### config.mk
export PLATFORM = asap7
export DESIGN_NAME = vrf_operand_requester
export DESIGN_NICKNAME = d
export VERILOG_FILES = /design/src/rtl/vrf_operand_requester.sv
export SDC_FILE = /design/constraint.sdc
export NUM_CORES = 1
export LEC_CHECK = 0
export BUFFER_PORTS_ARGS = -buffer_cell BUFx3_ASAP7_75t_R
export CAP_MARGIN = 5
export CORE_AREA = 1.2 1.2 29.5 29.7
export CORNER = WC
export CTS_BUF_LIST = BUFx2_ASAP7_75t_R
export DETAILED_ROUTE_END_ITERATION = 7
export DIE_AREA = 0 0 30.7 30.9
export PLACE_DENSITY = 0.74
export SYNTH_ARGS = -nofsm -noshare
export SYNTH_HDL_FRONTEND = slang
export SYNTH_SLANG_ARGS = --single-unit
### constraint.sdc
# times in ps, capacitances in fF
create_clock -name clk_i -period 580 [get_ports clk_i]
set_input_delay 145 -clock clk_i [delete_from_list [all_inputs] [get_ports clk_i]]
set_output_delay 145 -clock clk_i [all_outputs]
set_load 2 [all_outputs]
### src/rtl/vrf_operand_requester.sv
// vrf_operand_requester: initiator side of one lane's VRF bank interface.
// Turns one read command into one bank read per cycle. Reads are gated by
// operand-queue credits. A single-word write stream is merged in and takes
// priority when it needs the same bank as the pending read.
// Optional feature macro: VRF_REQ_PERF_EN adds saturating stall counters
// (zero-credit stalls and write-conflict stalls).

package vrf_operand_requester_pkg;
    typedef enum logic [1:0] {
        OPQ_ALU_A = 2'd0,
        OPQ_ALU_B = 2'd1,
        OPQ_MFPU  = 2'd2,
        OPQ_STORE = 2'd3
    } opqueue_e;
endpackage

module vrf_operand_requester
    import vrf_operand_requester_pkg::*;
#(
    parameter int unsigned NrBanks    = 8,
    parameter int unsigned VAddrWidth = 16,
    parameter int unsigned LenWidth   = 8,
    parameter int unsigned QueueDepth = 4
) (
    input  logic                                  clk_i,
    input  logic                                  rst_i,
    input  logic                                  cmd_valid_i,
    output logic                                  cmd_ready_o,
    input  logic [VAddrWidth-1:0]                 cmd_addr_i,
    input  logic [LenWidth-1:0]                   cmd_len_i,
    input  opqueue_e                              cmd_opqueue_i,
    input  logic                                  opq_pop_i,
    input  logic                                  wr_valid_i,
    output logic                                  wr_ready_o,
    input  logic [VAddrWidth-1:0]                 wr_addr_i,
    input  logic [63:0]                           wr_data_i,
    input  logic [7:0]                            wr_be_i,
    output logic [NrBanks-1:0]                    req_o,
    output logic [NrBanks-1:0][VAddrWidth-1:0]    addr_o,
    output logic [NrBanks-1:0]                    wen_o,
    output logic [NrBanks-1:0][63:0]              wdata_o,
    output logic [NrBanks-1:0][7:0]               be_o,
    output opqueue_e [NrBanks-1:0]                tgt_opqueue_o,
    output logic                                  done_o
`ifdef VRF_REQ_PERF_EN
    ,
    output logic [31:0]                           stall_credit_cnt_o,
    output logic [31:0]                           stall_conflict_cnt_o
`endif
);

    localparam int unsigned BankW = $clog2(NrBanks);
    localparam int unsigned CredW = $clog2(QueueDepth + 1);
    localparam logic [CredW-1:0] CredFull = CredW'(QueueDepth);

    typedef enum logic [1:0] {
        IDLE  = 2'd0,
        ISSUE = 2'd1,
        WAIT  = 2'd2
    } state_e;

    state_e state_q, state_d;

    // Latched command
    logic [VAddrWidth-1:0] cmd_addr_q;
    logic [LenWidth-1:0]   cmd_len_q;
    opqueue_e              cmd_opq_q;
    logic [LenWidth-1:0]   cnt_q, cnt_d;

    logic [CredW-1:0]      credits_q, credits_d;

    logic                  cmd_acc;
    logic                  wr_acc;
    logic [VAddrWidth-1:0] cur_word;
    logic [BankW-1:0]      rd_bank;
    logic [BankW-1:0]      wr_bank;
    logic                  conflict;
    logic                  rd_issue;

    // Stage p0: bank request decided this cycle; p1: registered bank outputs
    logic [NrBanks-1:0]                 req_p0, req_p1;
    logic [NrBanks-1:0][VAddrWidth-1:0] addr_p0, addr_p1;
    logic [NrBanks-1:0]                 wen_p0, wen_p1;
    logic [NrBanks-1:0][63:0]           wdata_p0, wdata_p1;
    logic [NrBanks-1:0][7:0]            be_p0, be_p1;
    opqueue_e [NrBanks-1:0]             tgt_p0, tgt_p1;
    logic                               done_p1;

    assign cmd_ready_o = (state_q == IDLE) && !rst_i;
    assign wr_ready_o  = !rst_i;
    assign cmd_acc     = cmd_valid_i && cmd_ready_o;
    assign wr_acc      = wr_valid_i && wr_ready_o;

    // Word index wraps naturally at 2^VAddrWidth
    assign cur_word = cmd_addr_q + VAddrWidth'(cnt_q);
    assign rd_bank  = cur_word[BankW-1:0];
    assign wr_bank  = wr_addr_i[BankW-1:0];
    assign conflict = wr_acc && (wr_bank == rd_bank);
    assign rd_issue = (state_q == ISSUE) && (credits_q != '0) && !conflict;

    // Next-state logic of the command sequencer
    always_comb begin
        state_d = state_q;
        cnt_d   = cnt_q;
        unique case (state_q)
            IDLE: begin
                if (cmd_acc) begin
                    cnt_d   = '0;
                    state_d = (cmd_len_i == '0) ? WAIT : ISSUE;
                end
            end
            ISSUE: begin
                if (rd_issue) begin
                    cnt_d = cnt_q + LenWidth'(1);
                    if (cnt_q == cmd_len_q - LenWidth'(1)) begin
                        state_d = WAIT;
                    end
                end
            end
            WAIT: begin
                state_d = IDLE;
            end
            default: begin
                state_d = IDLE;
            end
        endcase
    end

    // Credit bookkeeping: an issue and a pop in the same cycle cancel out
    always_comb begin
        credits_d = credits_q;
        if (rd_issue && !opq_pop_i) begin
            credits_d = credits_q - CredW'(1);
        end else if (!rd_issue && opq_pop_i && (credits_q != CredFull)) begin
            credits_d = credits_q + CredW'(1);
        end
    end

    // Per-bank request build: at most one read bank and one write bank
    always_comb begin
        req_p0   = '0;
        addr_p0  = '0;
        wen_p0   = '0;
        wdata_p0 = '0;
        be_p0    = '0;
        for (int b = 0; b < NrBanks; b++) begin
            tgt_p0[b] = OPQ_ALU_A;
        end
        if (rd_issue) begin
            req_p0[rd_bank]  = 1'b1;
            addr_p0[rd_bank] = cur_word >> BankW;
            tgt_p0[rd_bank]  = cmd_opq_q;
        end
        if (wr_acc) begin
            req_p0[wr_bank]   = 1'b1;
            wen_p0[wr_bank]   = 1'b1;
            addr_p0[wr_bank]  = wr_addr_i >> BankW;
            wdata_p0[wr_bank] = wr_data_i;
            be_p0[wr_bank]    = wr_be_i;
        end
    end

    // Control state: FSM, word counter and credits
    always_ff @(posedge clk_i) begin
        if (rst_i) begin
            state_q   <= IDLE;
            cnt_q     <= '0;
            credits_q <= CredFull;
        end else begin
            state_q   <= state_d;
            cnt_q     <= cnt_d;
            credits_q <= credits_d;
        end
    end

    // Command fields captured on accept
    always_ff @(posedge clk_i) begin
        if (cmd_acc) begin
            cmd_addr_q <= cmd_addr_i;
            cmd_len_q  <= cmd_len_i;
            cmd_opq_q  <= cmd_opqueue_i;
        end
    end

    // Registered bank interface and completion pulse; cleared on reset
    always_ff @(posedge clk_i) begin
        if (rst_i) begin
            req_p1   <= '0;
            addr_p1  <= '0;
            wen_p1   <= '0;
            wdata_p1 <= '0;
            be_p1    <= '0;
            for (int b = 0; b < NrBanks; b++) begin
                tgt_p1[b] <= OPQ_ALU_A;
            end
            done_p1  <= 1'b0;
        end else begin
            req_p1   <= req_p0;
            addr_p1  <= addr_p0;
            wen_p1   <= wen_p0;
            wdata_p1 <= wdata_p0;
            be_p1    <= be_p0;
            tgt_p1   <= tgt_p0;
            done_p1  <= (state_q == WAIT);
        end
    end

    assign req_o         = req_p1;
    assign addr_o        = addr_p1;
    assign wen_o         = wen_p1;
    assign wdata_o       = wdata_p1;
    assign be_o          = be_p1;
    assign tgt_opqueue_o = tgt_p1;
    assign done_o        = done_p1;

`ifdef VRF_REQ_PERF_EN
    logic [31:0] stall_credit_q, stall_conflict_q;

    // Saturating counts of ISSUE cycles that could not issue a read
    always_ff @(posedge clk_i) begin
        if (rst_i) begin
            stall_credit_q   <= '0;
            stall_conflict_q <= '0;
        end else if (state_q == ISSUE) begin
            if ((credits_q == '0) && (stall_credit_q != '1)) begin
                stall_credit_q <= stall_credit_q + 32'd1;
            end else if ((credits_q != '0) && conflict && (stall_conflict_q != '1)) begin
                stall_conflict_q <= stall_conflict_q + 32'd1;
            end
        end
    end

    assign stall_credit_cnt_o   = stall_credit_q;
    assign stall_conflict_cnt_o = stall_conflict_q;
`endif

endmodule

==> impl_results.md, run 1 <==
- Core Box Area: 801 um2
- Period utilization: 98.2%
- Clock Path Buffers: 3
- Synth Cell Area: 364 um2
- P_leak: 7580 nW
- Pin count of the biggest net entering global routing: 67
- Fraction of power consumed by combinational cells: 12.0%
- GRT Overall Usage: 12.9%
- Critical path startpoint: cmd_addr_q[0]
- First-pass GRT wire length: 14.7 mm
- Antenna cells: 0
- Mean post-synth cell area: 0.135 um2
- Compound-Gate Fraction of Synth Area: 6.20%
- Crit-path max cell delay: 98 ps
- Slew HR: 20.4%
- Syn. warnings: 1
- Share of cells above drive strength 1: 53.6%
- Via density: 6.26
- Layout area overhead: 30.3%
- Top FF cell, synth: DFFHQNx1
- Overflow after GRT: 0
- Clock Sink Count: 752
- Std-Cell Rows: 105
- Number of top-level pins: 858
- XOR/XNOR Fraction of Synth Area: 1.34%
- Reg2Reg Depth: 11
- Worst vdd ir: 1.35 mV
- Worst Tran Pin Value: 255 ps
- Pint: 0.00162 W
- GPL Wtd Cong: 0.605
- Drt wl/cell: 2.55 um
- Fin. max-slew vios: 0
- Crit Reg-Reg Startpoint: cmd_addr_q[0]
- Overall Power: 0.00222 W
- Hold wc startpoint: wr_addr_i[8]
- Clock-pin slew on the worst setup and hold paths: 43 ps
- Critical path's slowest cell: DFFHQNx1
- Max-Cap Viols: 0
- Die W: 30.7 um
- Startpoint Class: flip-flop
- Psw: 0.000587 W
- Sw frac: 26.5%
- CTS Root Buffer Type: BUFx2
- Stages on the worst setup path: 11
- Seq pwr share: 57.1%
- Crit path max fanout: 8
- CP Data Required Time: 772 ps
- Hold Path Stages: 4
- Worst Setup End Kind: flip-flop
- Netlist cell types: 41
- Flop and latch count out of synthesis: 752
- Post-Route Setup TNS: 0 ps
- Vias in the first global route: 22700
- Area of the die: 949 um2
- 1st-iter DRT viols: 511
- DR vias: 26200
- DP Area: 435 um2
- Area leader, netlist: DFFHQNx1
- Initial DRT Pass Iterations: 4
- Worst Hold Class: primary input to flip-flop
- Combinational family with the most area after synthesis: simple AND/OR/NAND/NOR gates
- CP top delay family: simple AND/OR/NAND/NOR gates
- Crit path arrival time: 762 ps
- Final instance area: 474 um2
- Count leader, synth: DFFHQNx1
- Die height: 30.9 um
- Final hold violations: 0
- Synth cell count leaders: 752 x DFFHQNx1, 744 x INVx1, 633 x AND2x2, 171 x BUFx2, 101 x AO32x1
- H-tree levels: 4
- Synth async-reset ratio: 0%
- Clock Skew: 22.6 ps
- Outcome: finished, final reports clean
- Final #Nets: 3968
- Worst Setup Path Type: flip-flop to flip-flop
- Hold slack: 32.6 ps
- Most area-consuming cells after synthesis: DFFHQNx1 60%, AND2x2 15%, INVx1 8.9%, BUFx2 3.4%, AO32x1 3.2%
- CTS tree: done
- Sequential share of the synthesized area: 60.3%
- Initial core utilization: 45.4%
- Unrepaired setup endpoints after global routing: yes
- F_max: 1760 MHz
- Simple logic cell fraction of the synthesized area: 18.8%
- Worst skew pair latency: 208 ps
- Buffers & Inverters on Critical Path: 3
- Setup violations, final: 0
- Antenna-violating nets left: 0
- Final HPWL DP: 7.79 mm
- Worst-path cell chain: NOR2x2 -> FAx1 -> BUFx3 -> XNOR2x2 -> OR3x1 -> OR3x1 -> OAI21x1 -> BUFx3 -> BUFx2 -> AOI22x1 -> OA21x2
- Port bufs: 833
- Residual DRC count: 0
- Clock share of power: 30.9%
- Fin crit period: 570 ps
- Drt total wl: 10.7 mm
- Total CTS buffers: 132
- Pwr per Cell Area: 4680 nW/um2
- Post-Syn Instances: 2701
- Synth top area share: 60.3%
- Adder-Cell Fraction of Synth Area: 0.273%
[final cells by class]
cell class / instances / area [um2]
inverters: 744 / 32.6
fillers: 3776 / 327
well taps: 263 / 7.67
multi-input cells: 1009 / 97.0
clock buffers: 175 / 12.8
clock inverters: 31 / 3.28
repair buffers: 1185 / 100
tie cells: 24 / 1.05
flip-flops and latches: 752 / 219
[per-stage QoR]
| stage | cells | utilization, % | worst slack, ps |
|---|---|---|---|
| final | 4183 | 59.2 | 10.4 |
| after global routing | 4183 | 59.2 | -4.22 |
| after CTS | 4109 | 58.5 | -15.0 |
| after detailed placement | 3665 | 54.3 | -20.3 |
| after global placement | 3665 | 54.3 | -9.45 |
| after floorplan | 2724 | - | -26.4 |
[placed cells by master (no fill, tap or decap), types with 4 or more instances in the layout]
cell	instances
NOR2x1	32
AND4x1	10
TIELOx1	24
OR3x1	14
INVx2	19
MAJx2	6
DFFHQNx1	752
XNOR2x2	14
OA21x2	15
BUFx6f	13
BUFx5	4
XNOR2x1	4
OA211x2	7
BUFx3	839
OR4x1	8
XOR2x2	12
AO221x1	10
AO21x1	43
AND3x1	48
INVx5	4
BUFx2	502
NAND2x1	7
OR2x2	12
AO32x1	101
AND2x2	633
INVx1	742
[per-layer routing]
metal,track usage (%),routed length [um],vias to the layer above
M1,-,-,10100
M5,3.88,540,6
M3,25.3,4880,2301
M4,8.33,1960,629
M6,0,0,0
M7,0,0,-
M2,25.8,3300,13200
[state kept, by name, summed over array words and instances (netlist names)]
signal         count
credits_q          3
cmd_opq_q          2
wen_o              8
addr_o           104
cmd_len_q          8
be_o              64
req_o              8
wdata_o          512
cmd_addr_q        16
tgt_opqueue_o     16
cnt_q              8
done_o             1
state_q            2
[worst reg2reg max path, stage by stage, from the launching register on]
cell,delay [ps]
DFFHQNx1,98
NOR2x2,24
FAx1,65
BUFx3,39
XNOR2x2,52
OR3x1,57
OR3x1,60
OAI21x1,30
BUFx3,46
BUFx2,35
AOI22x1,16
OA21x2,37
[kinds of logic after synthesis]
family | count (synthesis)
xor gates and xnor gates | 30
adders and majority gates | 7
AOI/OAI and AO/OA | 197
other | 1
buffers and inverters | 939
and+or+nand+nor | 775
DFF | 752
[power groups by stage]
stage	sequential [W]	combinational [W]	clock, W
after floorplan	0.00131	0.000152	0
final	0.00127	0.000267	0.000684
after global placement	0.00132	0.000225	0
after global routing	0.00127	0.000276	0.000732
after detailed placement	0.00132	0.000226	0
after CTS	0.00127	0.000252	0.000686
[worst paths after layout]
check,endpoint,slack (ps)
hold / removal,addr_o[21],33
setup reg to reg,credits_q[2],10
setup / recovery,credits_q[2],10
hold reg to reg,cmd_addr_q[1],111
[what timing repair did]
item                                   CTS  global route
setup endpoints to repair               52            45
gates cloned                             0             1
setup buffers                            3             5
gates resized for setup                  2             5
endpoints found under the hold margin  712           260
pin swaps                                1             3
hold buffers                           235            69
Note: power is estimated with default switching activity, not from simulation.
==> inputs of run 2 (changes only) <==
- PLACE_DENSITY: 0.74 -> 0.72
- clock period: 580 -> 560 ps (I/O delays scaled with it)
==> run 2 against run 1 <==
Global-route usage grew 0.19 points. Combinational power up 10%. Hold slack worse by 2.3 ps. Critical path depth down 1. Sequential power grew 3%. Maximum frequency increased by 2.0%. Critical endpoint is now cnt_q[2]. Critical path type unchanged. Final area rose by 1.1%. First-iteration DRC count is 22% higher. Sequential share of layout area fell by 0.52 points.
==> impl_results.md, run 2 (synthesis results as in run 1) <==
- Share of cells above drive strength 1: 54.3% (+0.73 points)
- WL M2: 3.42 mm (+3.8%)
- Antenna cells: 0 (unchanged)
- CP Data Required Time: 733 ps (-39 ps)
- Crit path max fanout: 16 (+8)
- Area of the die: 949 um2 (unchanged)
- Antenna-violating nets left: 0 (unchanged)
- Outcome: finished, final reports clean
- Post-route non-filler standard cell count: 4241 (+1.4%)
- Clock Skew: 24.7 ps (+2.17 ps)
- Post-placement cell count: 3681 (+0.44%)
- CTS Root Buffer Type: BUFx2
- Startpoint Class: flip-flop
- Most frequent cells in the layout: 844 x BUFx3, 752 x DFFHQNx1, 741 x INVx1, 628 x AND2x2, 547 x BUFx2
- Worst Setup Path Type: flip-flop to flip-flop
- Layout area overhead: 31.8%
- Final core occ: 59.9% (+0.68 points)
- Overall Power: 0.00233 W (+4.9%)
- Worst Tran Pin Value: 206 ps (-48.3 ps)
- Pin count of the biggest net entering global routing: 93 (+39%)
- Port bufs: 833 (unchanged)
- Commonest non-fill, non-tap cell in the layout: BUFx3
- Worst Hold Class: primary input to flip-flop
- Core Box Area: 801 um2 (unchanged)
- Clock Path Buffers: 3 (unchanged)
- Fin. max-slew vios: 0 (unchanged)
- Clock Sink Count: 752 (unchanged)
- Critical path's slowest cell: DFFHQNx1
- Fillers: 3722 (-1.4%)
- Final #Nets: 4022 (+1.4%)
- CTS tree: done
- GRT Overall Usage: 13.0% (+0.19 points)
- Pwr per Cell Area: 4860 nW/um2 (+3.7%)
- Final hold violations: 0 (unchanged)
- Setup violations, final: 0 (unchanged)
- GPL Wtd Cong: 0.604 (-0.28%)
- F_max: 1790 MHz (+2.0%)
- CP dominant cell by count: OR3x1
- Worst-path cell chain: NOR2x2 -> FAx1 -> BUFx3 -> XNOR2x2 -> OR3x1 -> OR3x1 -> OAI21x1 -> BUFx6f -> AND4x1 -> AO221x1
- Routed M3 length: 5.04 mm (+3.4%)
- M4 routed WL: 1.96 mm (-0.10%)
- H-tree levels: 4 (unchanged)
- Via density: 6.31 (+0.74%)
- Period utilization: 99.7% (+1.5 points)
- Clock share of power: 30.9% (about the same)
- Initial DRT Pass Iterations: 4 (unchanged)
- Std-Cell Rows: 105 (unchanged)
- Psw: 0.000621 W (+5.8%)
- Number of top-level pins: 858 (unchanged)
- R2R Setup Slk: 2 ps (-9 ps)
- Setup ws final: 1.53 ps (-8.86 ps)
- Clock-pin slew on the worst setup and hold paths: 42 ps (about the same)
- 1st-iter DRT viols: 625 (+22%)
- Fraction of power consumed by combinational cells: 12.7% (+0.7 points)
- Crit-path max cell delay: 100 ps (+2 ps)
- Fin crit period: 558 ps (-11.1 ps)
- Crit Reg-Reg Startpoint: cmd_addr_q[0]
- Seq pwr share: 56.4% (-0.7 points)
- R2R Path End: cnt_q[2]
- Hold slack: 30.3 ps (-2.31 ps)
- Die W: 30.7 um (unchanged)
- Worst vdd ir: 1.65 mV (+22%)
- Pint: 0.00170 W (+4.6%)
- Drt wl/cell: 2.58 um (+1.2%)
- Max-Cap Viols: 0 (unchanged)
- Unrepaired setup endpoints after global routing: yes
- DR vias: 26800 (+2.1%)
- First-pass GRT wire length: 14.9 mm (+1.5%)
- P_leak: 7680 nW (+1.4%)
- Worst Setup End Kind: flip-flop
- Sw frac: 26.7% (+0.21 points)
- WHS Endpoint: wdata_o[188]
- Slew HR: 35.5% (+15 points)
- Crit path arrival time: 732 ps (-30 ps)
- Total CTS buffers: 131 (-0.76%)
- Residual DRC count: 0 (unchanged)
- Initial core utilization: 45.4% (unchanged)
- Hold Path Stages: 4 (unchanged)
- Overflow after GRT: 0 (unchanged)
- Final HPWL DP: 7.93 mm (+1.7%)
- Hold wc startpoint: wr_data_i[60]
- Worst skew pair latency: 206 ps (-2 ps)
- Die height: 30.9 um (unchanged)
- Place WS: 3.82 ps (+24.1 ps)
- Reg2Reg Depth: 10 (-1)
- Vias in the first global route: 22700 (-0.057%)
- Flip-flop count of the largest register after layout: 512 (unchanged)
- Drt total wl: 11.0 mm (+2.6%)
## run 2: cell count changes in the layout (fill, tap and decap cells not counted), moves of 5 or more
cell	previous run	this run
BUFx2	502	547
AND2x4	0	5
AND2x2	633	628
BUFx6f	13	21
BUFx3	839	844
## run 2: power by group through the flow
| stage | clock network, W | logic (W) | registers [W] |
|---|---|---|---|
| final | 0.000720 | 0.000295 | 0.00131 |
| after global routing | 0.000767 | 0.000306 | 0.00131 |
| after CTS | 0.000718 | 0.000274 | 0.00131 |
| after detailed placement | 0 | 0.000238 | 0.00136 |
| after global placement | 0 | 0.000237 | 0.00136 |
| after floorplan | 0 | 0.000157 | 0.00136 |
## run 2: critical path: cells and delay by family, from the launching register on
kind | cells | cell delay (ps)
simple gates | 4 | 174
buf+inv | 2 | 77
compound gates | 2 | 56
xor+xnor | 1 | 51
flops | 1 | 100
fa+ha+maj | 1 | 64
## run 2: how the worst max path moves through the flow
stage | to | from | slack [ps] | cells after the start
global placement | tgt_opqueue_o[6] | cmd_addr_q[1] | 14 | 9
detailed placement | tgt_opqueue_o[6] | cmd_addr_q[1] | 4 | 9
CTS | addr_o[76] | cmd_addr_q[0] | -4 | 10
finish | cnt_q[2] | cmd_addr_q[0] | 2 | 10
global route | addr_o[16] | cmd_addr_q[0] | -11 | 10
floorplan | credits_q[2] | cnt_q[0] | -46 | 10
## run 2: cell type report
type / count / area (um2) / area share [%]
clock buffers: 179 / 13.0 / 2.72
well taps: 263 / 7.67 / 1.60
flip-flops and latches: 752 / 219 / 45.8
multi-input cells: 1010 / 97.6 / 20.4
clock inverters: 30 / 3.43 / 0.715
repair buffers: 1239 / 105 / 21.8
tie cells: 24 / 1.05 / 0.219
inverters: 744 / 32.6 / 6.80
## run 2: metal layers
layer | up-vias | GRT usage (%) | share of wire (%)
M2 | 13500 | 26.3 | 31
M5 | 2 | 3.69 | 4.8
M3 | 2462 | 25.6 | 46
M4 | 640 | 8.52 | 18
M1 | 10200 | - | -
M6 | 0 | 0 | 0
M7 | - | 0 | 0
## run 2: timing repair
action                                 CTS  global route
endpoints found under the hold margin  711           510
hold buffers                           245            92
setup buffers                            6             5
gates resized for setup                  7            17
pin swaps                                1             7
cloned                                   2             1
setup endpoints to repair               58            73
## run 2: per-stage QoR
step	cell area, um2	TNS, ps
after floorplan	365	-317
after global placement	436	0
after detailed placement	436	0
after CTS	471	-15.9
after global routing	479	-262
final	479	0
==> inputs of run 3 (changes only) <==
- ABC_AREA: not set -> 1
- CORE_AREA: 1.2 1.2 29.5 29.7 -> 1.2 1.2 30.3 30.5
- DIE_AREA: 0 0 30.7 30.9 -> 0 0 31.5 31.7
- PLACE_DENSITY: 0.72 -> 0.71
==> run 3 against run 2 <==
The run now ends with negative setup slack unresolved. Clock power about the same. Synthesized cell count increased by 9.4%. Worst setup slack got worse by 28 ps. Critical path depth increased by 4. Clock skew decreased by 5.1 ps. Hold slack improved by 3.8 ps. Die area increased by 5.3%. Non-clock buffer count increased by 28. Critical endpoint is now addr_o[25]. Core utilization increased by 0.20 points. Cell count increased by 6.4%.
==> impl_results.md, run 3 <==
- Outcome: complete, but fails checks
- Failing checks: negative setup slack
- Clock Sink Count: 752 (unchanged)
- Pwr per Cell Area: 4710 nW/um2 (-3.0%)
- Hold wc startpoint: wr_data_i[45]
- Initial core utilization: 46.1% (+0.66 points)
- Most area-consuming cells after synthesis: DFFHQNx1 57%, AND3x1 14%, INVx1 8.6%, BUFx2 3.8%, NAND2x1 3.4%
- Drt total wl: 12.5 mm (+14%)
- Layout area overhead: 30.3%
- Worst skew pair latency: 204 ps (-2 ps)
- Max-Cap Viols: 0 (unchanged)
- H-tree levels: 4 (unchanged)
- Netlist cell types: 33 (-20%)
- Final hold violations: 0 (unchanged)
- Post-placement cell count: 3966 (+7.7%)
- Area leader, netlist: DFFHQNx1
- F_max: 1710 MHz (-4.8%)
- Setup violations, final: 123 (+123)
- Commonest non-fill, non-tap cell in the layout: BUFx3
- Area of the die: 999 um2 (+5.3%)
- Worst Tran Pin Value: 268 ps (+61.7 ps)
- Fin. max-slew vios: 0 (unchanged)
- Final #Nets: 4284 (+6.5%)
- Std-Cell Rows: 107 (+1.9%)
- Die height: 31.7 um (+2.6%)
- Clock Path Buffers: 3 (unchanged)
- Vias in the first global route: 25400 (+12%)
- Worst vdd ir: 1.60 mV (-3.0%)
- Syn. warnings: 1 (unchanged)
- Crit path max fanout: 9 (-7)
- Post-Syn Instances: 2955 (+9.4%)
- Top FF cell, synth: DFFHQNx1
- Share of cells above drive strength 1: 38.2% (-16 points)
- Worst Setup End Kind: flip-flop
- First-pass GRT wire length: 17.1 mm (+15%)
- Count leader, synth: INVx1
- Fin crit period: 586 ps (+27.9 ps)
- Most frequent cells in the layout: 856 x BUFx3, 761 x INVx1, 752 x DFFHQNx1, 637 x AND3x1, 551 x BUFx2
- Synth top area share: 56.7% (-3.6 points)
- Crit path arrival time: 770 ps (+38 ps)
- Clock-pin slew on the worst setup and hold paths: 44 ps (+2 ps)
- Pin count of the biggest net entering global routing: 72 (-23%)
- Sequential share of the synthesized area: 56.7% (-3.6 points)
- CP Data Required Time: 744 ps (+11 ps)
- DR vias: 30300 (+13%)
- GRT Overall Usage: 14.3% (+1.2 points)
- Synth cell count leaders: 762 x INVx1, 752 x DFFHQNx1, 637 x AND3x1, 202 x BUFx2, 152 x NAND2x1
- Startpoint Class: flip-flop
- Final HPWL DP: 9.16 mm (+15%)
- Die W: 31.5 um (+2.6%)
- Worst Hold Class: primary input to flip-flop
- P_leak: 7480 nW (-2.6%)
- Antenna-violating nets left: 0 (unchanged)
- CTS Root Buffer Type: BUFx2
- Post-route non-filler standard cell count: 4512 (+6.4%)
- Hold slack: 34.0 ps (+3.79 ps)
- Flop and latch count out of synthesis: 752 (unchanged)
- 1st-iter DRT viols: 691 (+11%)
- Period utilization: 105% (+5.0 points)
- Worst Setup Path Type: flip-flop to flip-flop
- Synth async-reset ratio: 0% (unchanged)
- Crit Reg-Reg Startpoint: cnt_q[0]
- Number of top-level pins: 858 (unchanged)
- R2R Path End: addr_o[25]
- Mean post-synth cell area: 0.131 um2 (-2.8%)
- GPL Wtd Cong: 0.602 (-0.20%)
- Core Box Area: 839 um2 (+4.8%)
- Antenna cells: 0 (unchanged)
- Synth Cell Area: 387 um2 (+6.4%)
- Overflow after GRT: 0 (unchanged)
- Hold Path Stages: 4 (unchanged)
- Flip-flop count of the largest register after layout: 512 (unchanged)
- Overall Power: 0.00237 W (+2.0%)
- Slew HR: 16.2% (-19 points)
- Port bufs: 833 (unchanged)
- Reg2Reg Depth: 14 (+4)
- Unrepaired setup endpoints after global routing: yes
- Clock Skew: 19.7 ps (-5.09 ps)
- R2R Setup Slk: -26 ps (-28 ps)
- WHS Endpoint: wdata_o[109]
- Total CTS buffers: 131 (unchanged)
- CTS tree: done
- Drt wl/cell: 2.78 um (+7.6%)
- Via density: 6.71 (+6.4%)
- Setup ws final: -26.3 ps (-27.9 ps)
- Initial DRT Pass Iterations: 6 (+2)
- Residual DRC count: 0 (unchanged)
[run 3: cell count changes after synthesis, moves of 53 or more]
cell and delta:
AND3x1 +588, AND2x2 -581, NAND2x1 +145, AOI21x1 +102, AO32x1 -101, OAI21x1 +53
[run 3: cells by family after synthesis]
logic type / share of synthesized area [%]
other cells: 0.0113
fa+ha+maj: 0.121
xor+xnor: 0.995
buf+inv: 13.2
simple gates: 22.2
flops: 56.7
compound gates: 6.76
[run 3: cell type report]
type / instances / area [um2]
Clock buffer: 190 / 13.9
Clock inverter: 23 / 1.66
Fill cell: 4044 / 335
Inverter: 769 / 33.9
Multi-Input combinational cell: 1219 / 118
Sequential cell: 752 / 219
Tap cell: 268 / 7.81
Tie cell: 24 / 1.05
Timing Repair Buffer: 1267 / 109
[run 3: report_power, final]
group          switching [W]  internal [W]  total [W]
logic               0.000200      0.000141   0.000346
registers          0.0000197       0.00129    0.00131
clock network       0.000447      0.000273   0.000721
total               0.000667       0.00170    0.00237
[run 3: stage by stage]
stage               utilization (%)  setup TNS [ps]  instance area [um2]  worst slack, ps
finish                         60.0           -1716                  504            -26.3
global placement               55.0           -41.8                  462            -6.51
detailed placement             55.0            -375                  462            -16.0
global route                   60.0           -4243                  504            -46.9
floorplan                         -          -16702                  388             -133
CTS                            59.1           -1314                  496            -22.5
[run 3: worst max path at each step]
stage / slack (ps) / from / cells past startpoint / end
2_1_floorplan: -133 / cnt_q[0] / 13 / addr_o[102]
3_3_place_gp: -7 / cnt_q[0] / 14 / addr_o[104]
3_5_place_dp: -16 / cnt_q[0] / 14 / addr_o[107]
4_1_cts: -22 / cnt_q[0] / 14 / addr_o[74]
5_1_grt: -47 / cnt_q[0] / 14 / addr_o[72]
6_report: -26 / cnt_q[0] / 14 / addr_o[25]
[run 3: metal layers]
metal / GRT usage, % / share of wire [%] / wire, um
M5: 3.39 / 4.2 / 522
M7: 0 / 0 / 0
M6: 0 / 0.032 / 4
M2: 29.3 / 32 / 3980
M3: 28.7 / 48 / 5970
M4: 8.43 / 16 / 2060
[run 3: timing repair]
item,CTS,global route
setup buffers,4,8
gates resized for setup,23,17
pin swaps,11,10
hold endpoints to repair,684,431
hold buffers,241,80
setup endpoints to repair,125,137
cloned,0,0
[run 3: worst max-delay path: stages, from the launching register on]
cell and delay, ps:
DFFHQNx1 91, INVx2 21, NAND2x1 17, INVx1 20, FAx1 88, XOR2x2 68
NAND2x1 19, AOI21x1 29, OAI21x1 28, NAND2x2 29, BUFx6f 38, NOR2x2 27
BUFx6f 41, NAND3x1 31, AOI21x1 20
